--- config.mk ---
export PLATFORM = asap7
export DESIGN_NAME = systolic_feeder
export DESIGN_NICKNAME = d
export VERILOG_FILES = /design/src/rtl/systolic_feeder.sv
export SDC_FILE = /design/constraint.sdc
export NUM_CORES = 1
export LEC_CHECK = 0
export ABC_AREA = 1
export BUFFER_PORTS_ARGS = -buffer_cell BUFx4_ASAP7_75t_R
export CORE_MARGIN = 2.5
export CORE_UTILIZATION = 43
export CORNER = WC
export DETAILED_ROUTE_END_ITERATION = 12
export PLACE_DENSITY = 0.58
export RECOVER_POWER = 25
export SLEW_MARGIN = 20
export SYNTH_ARGS = -nofsm -noshare
export SYNTH_HDL_FRONTEND = slang
export SYNTH_SLANG_ARGS = --single-unit
export TNS_END_PERCENT = 1
--- constraint.sdc ---
# times in ps, capacitances in fF
create_clock -name clk -period 570 [get_ports clk]
set_clock_uncertainty 15 [all_clocks]
set_input_delay 114 -clock clk [delete_from_list [all_inputs] [get_ports clk]]
set_output_delay 114 -clock clk [all_outputs]
set_load 10 [all_outputs]
--- src/rtl/systolic_feeder.sv ---
// Purpose : buffers A (data rows) and B (weight columns) and streams them diagonally skewed into a 2D systolic array.
// Latency : lanes carry step-0 operands the cycle after start; STREAM lasts K_DEPTH+2*ARRAY_SIZE-2 cycles, then one DONE cycle.
// Backpr. : no downstream backpressure; host writes accepted only while wr_ready (IDLE), start outside IDLE is ignored.
//
// Ports: clk/rst (async active-low); wr_en/wr_sel/wr_addr/wr_data/wr_ready host write port
// (A: row*K_DEPTH+k, B: col*K_DEPTH+k); start single-cycle pass request; data_out/weight_out
// skewed lanes (lane i at [i*DATAW +: DATAW]); systolic_en array enable; busy; done end-of-pass pulse.
module systolic_feeder #(
    parameter int DATAW      = 16,
    parameter int ARRAY_SIZE = 2,
    parameter int K_DEPTH    = 4,
    parameter int AW         = $clog2(ARRAY_SIZE*K_DEPTH)
) (
    input  logic                        clk,
    input  logic                        rst,
    input  logic                        wr_en,
    input  logic                        wr_sel,
    input  logic [AW-1:0]               wr_addr,
    input  logic [DATAW-1:0]            wr_data,
    output logic                        wr_ready,
    input  logic                        start,
    output logic [ARRAY_SIZE*DATAW-1:0] data_out,
    output logic [ARRAY_SIZE*DATAW-1:0] weight_out,
    output logic                        systolic_en,
    output logic                        busy,
    output logic                        done
);

    localparam int DEPTH = ARRAY_SIZE*K_DEPTH;
    localparam int LAST  = K_DEPTH + 2*ARRAY_SIZE - 3;
    localparam int SW    = $clog2(LAST+1);

    typedef enum logic [1:0] {IDLE, STREAM, DONE} state_t;

    state_t            state;
    logic [SW-1:0]     step;
    logic [DATAW-1:0]  a_buf [DEPTH];
    logic [DATAW-1:0]  b_buf [DEPTH];

    logic                        wr_acc;
    logic [SW-1:0]               nxt_step;
    logic [AW-1:0]               a_idx;
    logic [AW-1:0]               b_idx;
    logic [ARRAY_SIZE*DATAW-1:0] data_nxt;
    logic [ARRAY_SIZE*DATAW-1:0] weight_nxt;

    // Out-of-range addresses are compared one bit wider so a non-power-of-two depth is caught.
    assign wr_acc = wr_en && (state == IDLE) && ({1'b0, wr_addr} < (AW+1)'(DEPTH));

    // Lane values for the step the outputs will show next cycle. A write landing in the
    // same cycle as start is forwarded so the pass sees the new operand.
    always_comb begin
        nxt_step   = (state == IDLE) ? '0 : step + 1'b1;
        a_idx      = '0;
        b_idx      = '0;
        data_nxt   = '0;
        weight_nxt = '0;
        for (int i = 0; i < ARRAY_SIZE; i++) begin
            if (int'(nxt_step) >= i && int'(nxt_step) - i < K_DEPTH) begin
                a_idx = AW'(i*K_DEPTH + int'(nxt_step) - i);
                b_idx = AW'(i*K_DEPTH + int'(nxt_step) - i);
                data_nxt[i*DATAW +: DATAW]   = (wr_acc && !wr_sel && wr_addr == a_idx) ? wr_data : a_buf[a_idx];
                weight_nxt[i*DATAW +: DATAW] = (wr_acc &&  wr_sel && wr_addr == b_idx) ? wr_data : b_buf[b_idx];
            end
        end
    end

    always_ff @(posedge clk or negedge rst) begin
        if (!rst) begin
            state       <= IDLE;
            step        <= '0;
            data_out    <= '0;
            weight_out  <= '0;
            systolic_en <= 1'b0;
            busy        <= 1'b0;
            done        <= 1'b0;
            wr_ready    <= 1'b1;
            for (int i = 0; i < DEPTH; i++) begin
                a_buf[i] <= '0;
                b_buf[i] <= '0;
            end
        end else begin
            if (wr_acc) begin
                if (wr_sel) b_buf[wr_addr] <= wr_data;
                else        a_buf[wr_addr] <= wr_data;
            end
            case (state)
                IDLE: begin
                    if (start) begin
                        state       <= STREAM;
                        step        <= nxt_step;
                        data_out    <= data_nxt;
                        weight_out  <= weight_nxt;
                        systolic_en <= 1'b1;
                        busy        <= 1'b1;
                        wr_ready    <= 1'b0;
                    end
                end
                STREAM: begin
                    if (step == SW'(LAST)) begin
                        // Dropping the enable here also clears the array's own enable counter.
                        state       <= DONE;
                        data_out    <= '0;
                        weight_out  <= '0;
                        systolic_en <= 1'b0;
                        done        <= 1'b1;
                    end else begin
                        step       <= nxt_step;
                        data_out   <= data_nxt;
                        weight_out <= weight_nxt;
                    end
                end
                DONE: begin
                    state    <= IDLE;
                    done     <= 1'b0;
                    busy     <= 1'b0;
                    wr_ready <= 1'b1;
                end
                default: state <= IDLE;
            endcase
        end
    end

endmodule

# After elaboration in Yosys (flattened, before gate mapping)
# Cells that the tools add are included.
[totals]
regBits = 329
in_bits = 24
out_inout_bits = 68
wordCells = 114
[op_classes]
n_addsub = 4
magnitude_cmp = 7
eq_ne = 8
mux = 45
n_bitwise = 4
reduce_logical = 22
[op_table]
columns = ["operator", "n"]
rows = [
  ["16-bit 2-to-1 mux", 17],
  ["128-bit bitwise mux", 2],
  ["16-bit binary-select mux with 3-bit select", 4],
  ["32-bit 2-to-1 mux", 4],
  ["32-bit one-hot mux with 2 select lines", 2],
  ["16-bit demux with 3-bit select", 1],
  ["4-bit greater-or-equal comparator, second input constant", 3],
  ["3-bit inverter with 4-bit output", 3],
  ["2-bit AND reduction", 6],
  ["1-bit logical AND", 9],
  ["3-bit 2-to-1 mux", 3],
  ["1-bit one-hot mux with 2 select lines", 4],
  ["3-bit == test", 2],
  ["2-bit inequality test, second input constant", 3],
  ["3-bit one-hot mux with 2 select lines", 1],
  ["3-bit AND reduction", 2],
  ["2-bit nonzero test", 3],
  ["4-bit by 1-bit < comparator with 1-bit output, second input constant", 1],
  ["4-bit < comparator, second input constant", 1],
  ["1-bit 2-to-1 mux", 4],
  ["2-bit 2-to-1 mux", 2],
  ["2-bit one-hot mux with 2 select lines", 1],
  ["3-bit by 1-bit subtractor with 4-bit output, second input constant", 1],
  ["3-bit by 1-bit adder with 3-bit output, second input constant", 1],
  ["10 further kinds", 10],
]

# Logic depth before layout (Yosys ltp)
# Gate-level depths: netlist of the first run.
[logic_depth]
depth_word = 12
ltp_mapped = 10
depth_no_buf = 7

# Worst setup path before layout of the first run
# OpenSTA, ideal clock, no wires.
[synth_path]
path_kind = "reg2reg"
start = "register state[1]"
end = "register data_out[3]"
setup_time_ps = 37.3
t_arrival_ps = 380.8
required_time_ps = 517.7
setup_slack_ps = 137.0
path_stages_with_launch = 11
period_less_slack_ps = 433.0
cell_sequence = "DFFASRHQNx1 -> BUFx3 -> NAND2x2 -> NAND2x2 -> INVx2 -> BUFx6f -> BUFx6f -> NAND2x1 -> AOI21x1 -> NOR3x1 -> OAI21x1"
[synth_via]
elab_chain_len = 10
[synth_lines]
columns = ["item", "line", "source"]
rows = [
  ["start: declaration", "35", "state_t state;"],
  ["start signal: assignment", "70", "state <= IDLE;"],
  ["start signal: assignment", "90", "state <= STREAM;"],
  ["start signal: assignment", "102", "state <= DONE;"],
  ["2-bit logical NOT", "48, 53, 87", ""],
  ["3-bit 2-to-1 mux", "53", "nxt_step = (state == IDLE) ? '0 : step + 1'b1;"],
  ["3-bit inverter with 4-bit output (not written as such)", "62", "data_nxt[i*DATAW +: DATAW] = (wr_acc && !wr_sel && wr_addr == a_idx) ? wr_data : a_buf[a_idx];"],
  ["16-bit binary-select mux with 3-bit select", "62", ""],
  ["16-bit 2-to-1 mux (not written as such) (2 in a row)", "62", ""],
  ["16-bit 2-to-1 mux", "62", ""],
  ["16-bit 2-to-1 mux", "59", "if (int'(nxt_step) >= i && int'(nxt_step) - i < K_DEPTH) begin"],
  ["32-bit 2-to-1 mux, on equally long branches", "100, 89", ""],
  ["32-bit one-hot mux with 2 select lines", "87", "case (state)"],
  ["end signal: assignment", "92", "data_out <= data_nxt;"],
  ["end signal: assignment", "109", "data_out <= data_nxt;"],
  ["end: declaration", "22", "output logic [ARRAY_SIZE*DATAW-1:0] data_out,"],
]
# Parallel ways exist; a longest one is shown, timed or not. The select of a mux whose other input is x is not followed.
# A chain may end at the register's enable or synchronous reset.

# Worst setup path in the final report of the first run
[layout_path]
start = "register state[0]"
end = "register a_buf[63] in the netlist's numbering"
[layout_via]
elab_chain_len = 3
[layout_lines]
columns = ["item", "line", "source"]
rows = [
  ["2-bit logical NOT", "48", "assign wr_acc = wr_en && (state == IDLE) && ({1'b0, wr_addr} < (AW+1)'(DEPTH));"],
  ["1-bit logical AND", "48", ""],
  ["2-bit AND reduction (no source line)", "n/a", ""],
  ["end signal: indexed assignment", "85", "else a_buf[wr_addr] <= wr_data;"],
  ["end: declaration", "37", "logic [DATAW-1:0] a_buf [DEPTH];"],
]
# No other way between the ends.

==> flow_metrics.tcl, run 1 <==
set metrics [dict create \
    status "complete, but fails checks" \
    violations "slew limit" \
    multiInputGateArea_um2 109.2 \
    tns_ps 0 \
    layout-drive-gt1-share 0.1843 \
    cts_setup_buffers 0 \
    p_leak_nw 2706 \
    cts_root_buffer "BUFx8" \
    rows 89 \
    finalCritPeriodShare 0.9032 \
    p_clk_frac 0.140 \
    portBuffers 91 \
    die_w_um 29.31 \
    hp-class "primary input to flop" \
    intPower_w 0.001731 \
    first_pass_iters 4 \
    synth_area_um2 254.1 \
    power_density_mw_per_mm2 10440 \
    min_path_cells 2 \
    drc 0 \
    area_growth_pct 13.15 \
    hpwlAfterDp_mm 3.889 \
    drtIter0Drc 304 \
    regArea_um2 124.7 \
    mostFrequentLayoutCells "329 x DFFASRHQNx1, 329 x TIEHIx1, 309 x NAND2x1, 228 x INVx1, 172 x AO21x1" \
    max-clock-path-buffers 3 \
    nFillCells 3052 \
    ys_seq_area_frac 0.4909 \
    ys_types 28 \
    pwr-share-comb 0.522 \
    antenna_cells 0 \
    critPathLaunchType "flop" \
    grt_pass1_vias 14937 \
    start_util 0.4360 \
    die_h_um 29.31 \
    place_congestion 0.5595 \
    vias 16915 \
    die_area_um2 858.8 \
    cts_htree_levels 1 \
    via_per_inst 7.186 \
    final_hold_viol_count 0 \
    core-area_um2 582.6 \
    arrival_ps 593 \
    path_clk_slew_ps 24 \
    post_drt_wl_per_cell_um 2.502 \
    clk_latency_ps 130 \
    slew_violations 137 \
    clkSinkCount 329 \
    finalWirelength_mm 5.889 \
    ir_worst_vdd_v 0.003455 \
    fin_nets 2187 \
    swShare 0.4221 \
    rsz0062_at_grt "false" \
    max_freq_ghz 1.942 \
    grt_pass1_wl_mm 8.913 \
    pin_count 92 \
    cts_made_buffers 21 \
    cp_max_fo 32 \
    slew_headroom -0.4350 \
    end_kind "flop" \
    tightest_slew_ps 459.2 \
    syn_inst 1789 \
    synth_seq_cells 329 \
    synth_warnings 1 \
    required_ps 648 \
    drtAntennaViolNets 0 \
    grt_overflow_total 0 \
    power_w 0.003000 \
    cap_violations 0 \
    worst-r2r-cell-count 6 \
    cts_tree "built" \
    grt_max_degree 63 \
    ctsResizeCount 0 \
    period_needed_ps 514.8 \
    path_class "flop to flop" \
    avgSynthCellArea_um2 0.1420 \
    setup_viol 0 \
    p_seq_frac 0.338 \
    hold_buffers 3 \
    p_switching_w 0.001266 \
    track_usage 0.08102 \
]
## routing by layer
layer	wire [um]	vias up	global-route usage
M7	0	-	0
M6	0	0	0
M5	147	2	0.01408
M4	455	112	0.01484
M3	2832	772	0.1619
M2	2454	9945	0.2033
M1	-	6084	-
## flip-flops by register name (all words and copies together) (netlist names)
signal       cells
state            2
systolic_en      1
a_buf          128
busy             1
step             3
done             1
b_buf          128
data_out        32
wr_ready         1
weight_out      32
## synthesized netlist by cell type
library cell / number / area (um2)
OR3x1: 1 / 0.08748
BUFx4: 2 / 0.2041
BUFx3: 20 / 1.750
NOR3x1: 20 / 3.208
AO21x1: 173 / 15.13
NAND2x2: 2 / 0.2916
TIEHIx1: 1 / 0.04374
AOI211x1: 18 / 3.149
NOR2x1: 144 / 12.60
AOI21x1: 82 / 9.564
AOI22x1: 8 / 1.166
DFFASRHQNx1: 329 / 124.7
AND3x1: 13 / 1.137
INVx3: 1 / 0.07290
BUFx5: 2 / 0.2333
INVx2: 3 / 0.1750
INVx1: 229 / 10.02
BUFx2: 101 / 7.363
NAND2x1: 309 / 27.03
AND4x1: 1 / 0.1021
NAND3x2: 1 / 0.2916
XOR2x2: 1 / 0.1604
OAI22x1: 32 / 4.666
BUFx6f: 2 / 0.2916
OAI21x1: 89 / 10.38
XNOR2x2: 1 / 0.1604
OA21x2: 152 / 15.51
AND2x2: 52 / 4.549
## power by group through the flow
| stage | sequential [W] | combinational, W | clock [W] |
|---|---|---|---|
| after floorplan | 0.000999 | 0.00133 | 0 |
| after detailed placement | 0.00102 | 0.00157 | 0 |
| after global routing | 0.00103 | 0.00165 | 0.000442 |
| after global placement | 0.00102 | 0.00156 | 0 |
| after CTS | 0.00101 | 0.00158 | 0.000426 |
| final | 0.00101 | 0.00157 | 0.000420 |
## cell type report
class | count | share of cell area
Clock buffer | 29 | 0.02663
Clock inverter | 7 | 0.002942
Inverter | 233 | 0.03581
Multi-Input combinational cell | 1099 | 0.3799
Sequential cell | 329 | 0.4338
Tap cell | 178 | 0.01806
Tie cell | 329 | 0.05006
Timing Repair Buffer | 150 | 0.05280
## through the flow
step,cell area (um2),hold slack [ps],setup WS (ps),util,instances
after CTS,287.8,16.70,64.03,0.4939,2354
final,287.5,23.48,55.18,0.4934,2354
after floorplan,268.4,56.16,137.0,-,2117
after global routing,287.5,15.07,39.48,0.4934,2354
after global placement,278.8,67.73,78.40,0.4785,2313
after detailed placement,279.1,68.08,74.14,0.4790,2315
## critical path, cell delays in order (launching register included)
cell and delay (ps):
DFFASRHQNx1 129, AND2x2 56, AND3x1 92, NAND2x1 27, BUFx5 62, NAND2x1 35, OA21x2 37
## cells by family after synthesis
logic type / synth area share
compound gates: 0.2345
simple gates: 0.1940
buf+inv: 0.07914
flops: 0.4909
xor+xnor: 0.001263
other cells: 0.0001722
## path summary, 6_finish.rpt
kind                                 from        endpoint  slack [ps]
max in group asynchronous             rst      a_buf[103]          96
setup / recovery                 state[0]       a_buf[63]          55
hold reg to reg            weight_out[28]  weight_out[28]          68
min in group asynchronous             rst       b_buf[97]         117
setup reg to reg                 state[0]       a_buf[63]          55
hold / removal                wr_data[12]       a_buf[28]          23
(Power assumes the default switching activity.)
==> inputs of run 2 (changes only) <==
- ABC_AREA: 1 -> default
- PLACE_DENSITY: 0.58 -> 0.59
==> run 2 against run 1 <==
Net effect: the flow still finishes with violations (slew limit); hold slack better by 5.1 ps; power is 4.3% lower; die area is 6.4% lower; synthesized cell count is 17% lower; register-to-register slack better by 10 ps; critical path depth stayed put; global-route usage is 0.070 points lower; area after synthesis is 7.7% lower; sequential share of layout area is 3.9 points higher; combinational power is 8% lower; fmax is 2.0% higher; flip-flop and latch count stayed put; critical path type unchanged.
==> flow_metrics.tcl, run 2 <==
set metrics [dict create \
    drtIter0Drc 433 \
    ctsResizeCount 0 \
    p_switching_w 0.001104 \
    violations "slew limit" \
    grt_pass1_vias 13686 \
    synth_area_um2 234.4 \
    die_w_um 28.35 \
    area_growth_pct 12.61 \
    swShare 0.3847 \
    setup_viol 0 \
    hpwlAfterDp_mm 3.224 \
    cts_tree "built" \
    slew_headroom -0.09095 \
    intPower_w 0.001764 \
    track_usage 0.08032 \
    grt_pass1_wl_mm 8.283 \
    clk_latency_ps 131 \
    synth_seq_cells 329 \
    cts_htree_levels 1 \
    tightest_slew_ps 349.1 \
    max-clock-path-buffers 3 \
    clkSinkCount 329 \
    cap_violations 0 \
    final_hold_viol_count 0 \
    hp-class "primary input to flop" \
    ys_seq_area_frac 0.5321 \
    path_clk_slew_ps 22 \
    power_density_mw_per_mm2 10880 \
    arrival_ps 603 \
    die_area_um2 803.6 \
    layout-drive-gt1-share 0.2177 \
    nFillCells 2736 \
    rsz0062_at_grt "false" \
    grt_overflow_total 0 \
    finalWirelength_mm 5.484 \
    hp-start "start" \
    end_kind "flop" \
    r2r_start "state[0]" \
    slew_violations 44 \
    via_per_inst 7.774 \
    fin_nets 1863 \
    cp_max_fo 33 \
    first_pass_iters 4 \
    critPathLaunchType "flop" \
    p_leak_nw 2362 \
    async_flop_share 1.000 \
    cts_root_buffer "BUFx8" \
    pin_count 92 \
    drc 0 \
    status "complete, but fails checks" \
    syn_inst 1491 \
    synthFlopType "DFFASRHQNx1" \
    period_needed_ps 504.5 \
    place_congestion 0.5432 \
    p_seq_frac 0.360 \
    antenna_cells 0 \
    path_class "flop to flop" \
    tns_ps 0 \
    core-area_um2 534.1 \
    mostFrequentLayoutCells "329 x DFFASRHQNx1, 329 x TIEHIx1, 245 x AO21x1, 150 x OA21x2, 148 x NAND2x1" \
    postLayoutCoreUtil 0.4942 \
    portBuffers 91 \
    rows 85 \
    yosysTopAreaCell "DFFASRHQNx1" \
    ys_top_cells_by_count "329 x DFFASRHQNx1, 245 x AO21x1, 150 x OA21x2, 148 x NAND2x1, 114 x NOR2x1" \
    max_freq_ghz 1.982 \
    synth_warnings 1 \
    ys_types 33 \
    required_ps 669 \
    yosysMostFrequentCell "DFFASRHQNx1" \
    avgSynthCellArea_um2 0.1572 \
    p_clk_frac 0.137 \
    synth_top_area_share 0.5321 \
    synthTopCellsByArea "DFFASRHQNx1 53%, AO21x1 9.1%, OA21x2 6.5%, NAND2x1 5.5%, NOR2x1 4.3%" \
    cts_made_buffers 20 \
    drtAntennaViolNets 0 \
    reg.largest.list "a_buf: 128 flops, b_buf: 128 flops" \
    ir_worst_vdd_v 0.003073 \
    finalCritPeriodShare 0.8851 \
    pwr-share-comb 0.503 \
    start_util 0.4388 \
    vias 15681 \
    critical_path.startpoint "state[0]" \
    die_h_um 28.35 \
    post_drt_wl_per_cell_um 2.719 \
    grt_max_degree 67 \
]
## run 2: cell count changes in the layout (fill, tap and decap cells not counted), sizes merged, moves of 24 or more
cell and delta:
AND2 -31, AO21 +72, AO22 +32, AO221 +48, AOI21 -47, AOI22 +24, INV -158, NAND2 -161
NOR2 -30, OAI21 -57, OAI22 -32, OR2 +31
## run 2: worst paths after layout
kind	endpoint	slack (ps)	depth (start not counted)
min in group asynchronous	b_buf[118]	86	3
hold / removal	wr_ready	29	3
setup reg to reg	weight_out[3]	66	6
setup / recovery	weight_out[3]	66	6
hold reg to reg	a_buf[75]	86	2
max in group asynchronous	wr_ready	106	4
## run 2: what timing repair did
action | in CTS | in global routing
hold buffers | 3 | 0
setup buffers | 0 | 0
endpoints found under the hold margin | 60 | 0
## run 2: cell families after synthesis
logic type / count (synthesis) / share of synthesized area
DFF: 329 / 0.5321
buffers and inverters: 223 / 0.06426
AOI/OAI and AO/OA: 592 / 0.2710
xor gates and xnor gates: 2 / 0.001368
other: 1 / 0.0001866
and+or+nand+nor: 344 / 0.1311
## run 2: layout make-up
| type | instances | area [um2] | area share |
|---|---|---|---|
| clock inverter | 3 | 0.4957 | 0.001878 |
| tap | 170 | 4.957 | 0.01878 |
| clock buffer | 27 | 7.203 | 0.02729 |
| multi-input combinational | 938 | 94.57 | 0.3583 |
| tie | 329 | 14.39 | 0.05452 |
| timing repair buffer | 142 | 14.16 | 0.05363 |
| inverter | 79 | 3.470 | 0.01315 |
| sequential | 329 | 124.7 | 0.4725 |
## run 2: power by group through the flow
| stage | Sequential [W] | Clock [W] | Combinational (W) |
|---|---|---|---|
| 6_report | 0.00103 | 0.000394 | 0.00144 |
| 5_1_grt | 0.00105 | 0.000415 | 0.00151 |
| 4_1_cts | 0.00103 | 0.000400 | 0.00145 |
| 3_5_place_dp | 0.00104 | 0 | 0.00145 |
| 3_3_place_gp | 0.00104 | 0 | 0.00144 |
| 2_1_floorplan | 0.00102 | 0 | 0.00123 |
## run 2: routing by layer
metal / track usage / wire length (um)
M7: 0 / 0
M6: 0 / 0
M5: 0.01231 / 119
M4: 0.01840 / 554
M3: 0.1598 / 2632
M2: 0.2009 / 2176
## run 2: worst max-delay path, stage by stage, from the launching register on
cell,delay (ps)
DFFASRHQNx1,124
NAND2x2,33
BUFx6f,56
BUFx2,108
AOI22x1,42
AO21x1,41
AO222x2,63
## run 2: per-stage QoR
step	power [W]	setup WS [ps]	hold slack, ps	cells	instance area (um2)
CTS	0.002885	65.10	13.08	2017	264.3
finish	0.002871	65.52	28.53	2017	264.0
global placement	0.002480	75.57	85.89	1984	256.4
global route	0.002974	50.56	23.36	2017	264.0
detailed placement	0.002489	71.24	85.36	1984	256.4
floorplan	0.002248	117.0	56.16	1819	248.7
==> inputs of run 3 (changes only) <==
- MAX_ROUTING_LAYER: default -> M5
==> run 3 against run 2 <==
Net effect: the run still ends with slew limit unresolved; cell count increased by 0.55%; critical path depth unchanged; largest cell class unchanged; combinational power about the same; via count increased by 0.85%; power increased by 0.65%; count of clock-buffer cells in the layout increased by 7; utilization increased by 0.15 points.
==> flow_metrics.tcl, run 3 (synthesis gave the netlist of run 2 again) <==
set metrics [dict create \
    status "complete, but fails checks" \
    violations "slew limit" \
    slowest_stage "DFFASRHQNx1" \
    track_usage 0.1049 \
    area_growth_pct 12.96 \
    max-clock-path-buffers 3 \
    cts_made_buffers 20 \
    slew_violations 165 \
    drc 0 \
    layout-drive-gt1-share 0.2223 \
    vias 15815 \
    power_density_mw_per_mm2 10910 \
    fin_nets 1869 \
    final_hold_viol_count 0 \
    tightest_slew_ps 426.3 \
    via_per_inst 7.798 \
    finalCritPeriodShare 0.9019 \
    clkSinkCount 329 \
    post_drt_wl_per_cell_um 2.703 \
    path_class "flop to flop" \
    rows 85 \
    start_util 0.4388 \
    post-place-ws_ps 66.09 \
    p_leak_nw 2383 \
    path_cells "NAND2x2, BUFx5, BUFx2, AOI22x1, AO21x1, AO222x2" \
    clk_latency_ps 132 \
    place_congestion 0.5866 \
    placed_area_um2 256.8 \
    critPathLaunchType "flop" \
    setup_viol 0 \
    reg.largest.list "a_buf: 128 flops, b_buf: 128 flops" \
    finalWirelength_mm 5.482 \
    r2r-end "weight_out[13]" \
    hpwlAfterDp_mm 3.301 \
    core-area_um2 534.1 \
    period_needed_ps 514.1 \
    rsz0062_at_grt "false" \
    ir_worst_vdd_v 0.003049 \
    multiInputGateArea_um2 94.57 \
    min_path_cells 3 \
    portBuffers 91 \
    slowest_delay_ps 120 \
    whs_ps 26.14 \
    regToRegSetupSlack_ps 56 \
    arrival_ps 611 \
    drtAntennaViolNets 0 \
    ctsResizeCount 0 \
    max_freq_ghz 1.945 \
    drtIter0Drc 440 \
    tns_ps 0 \
    pin_count 92 \
    die_w_um 28.35 \
    path_clk_slew_ps 22 \
    grt_pass1_wl_mm 8.307 \
    nFillCells 2698 \
    cts_root_buffer "BUFx8" \
    r2r_start "state[1]" \
    mostFrequentLayoutCells "329 x DFFASRHQNx1, 329 x TIEHIx1, 245 x AO21x1, 150 x OA21x2, 148 x NAND2x1" \
    die_area_um2 803.6 \
    final_cell_area_um2 264.8 \
    cts_tree "built" \
    hold_end "wr_ready" \
    required_ps 667 \
    worst-r2r-cell-count 6 \
    die_h_um 28.35 \
    cap_violations 0 \
    grt_pass1_vias 13618 \
    cp_max_fo 40 \
    grt_overflow_total 0 \
    grt_max_degree 64 \
    setup_ws_ps 55.90 \
    antenna_cells 0 \
    hp-class "primary input to flop" \
    cts_htree_levels 1 \
    end_kind "flop" \
    first_pass_iters 4 \
    regArea_um2 124.7 \
    slew_headroom -0.3322 \
    hp-start "start" \
]
[run 3: timing repair]
action | CTS | global route
endpoints found under the hold margin | 62 | 0
setup buffers | 0 | 0
hold buffers | 3 | 0
[run 3: power breakdown]
group | switching [W] | leakage [nW] | internal, W
clock | 0.000184 | 170 | 0.000227
sequential | 0.000139 | 908 | 0.000893
combinational | 0.000781 | 1300 | 0.000663
total | 0.00110 | 2380 | 0.00178
[run 3: how the worst max path moves through the flow]
stage	start	end	slack [ps]
after floorplan	wr_addr[1]	data_out[11]	117
after global routing	rst	a_buf[50]	36
after CTS	state[1]	weight_out[4]	60
final	state[1]	weight_out[13]	56
after detailed placement	state[1]	weight_out[9]	66
after global placement	state[1]	data_out[7]	71
[run 3: routing by layer]
metal / wire, um / track usage
M2: 2223 / 0.2059
M3: 2635 / 0.1587
M4: 532 / 0.01748
M5: 90 / 0.01012
M6: 0 / -
M7: 0 / -
[run 3: stage by stage]
step	cells	power, W	util
2_1_floorplan	1819	0.002248	-
3_3_place_gp	1990	0.002481	0.4808
3_5_place_dp	1990	0.002488	0.4808
4_1_cts	2028	0.002899	0.4964
5_1_grt	2028	0.002991	0.4957
6_report	2028	0.002889	0.4957
[run 3: worst max-delay path, delay by kind of cell (launching register included)]
| kind | cells | cell delay, ps |
|---|---|---|
| AOI/OAI and AO/OA | 3 | 141 |
| buffers and inverters | 2 | 178 |
| DFF | 1 | 120 |
| and+or+nand+nor | 1 | 35 |
[run 3: layout make-up]
class                           count  area share
Timing Repair Buffer              148     0.05485
Tap cell                          170     0.01872
Sequential cell                   329      0.4711
Tie cell                          329     0.05435
Clock buffer                       34     0.03040
Multi-Input combinational cell    938      0.3572
Clock inverter                      1   0.0003304
Inverter                           79     0.01311
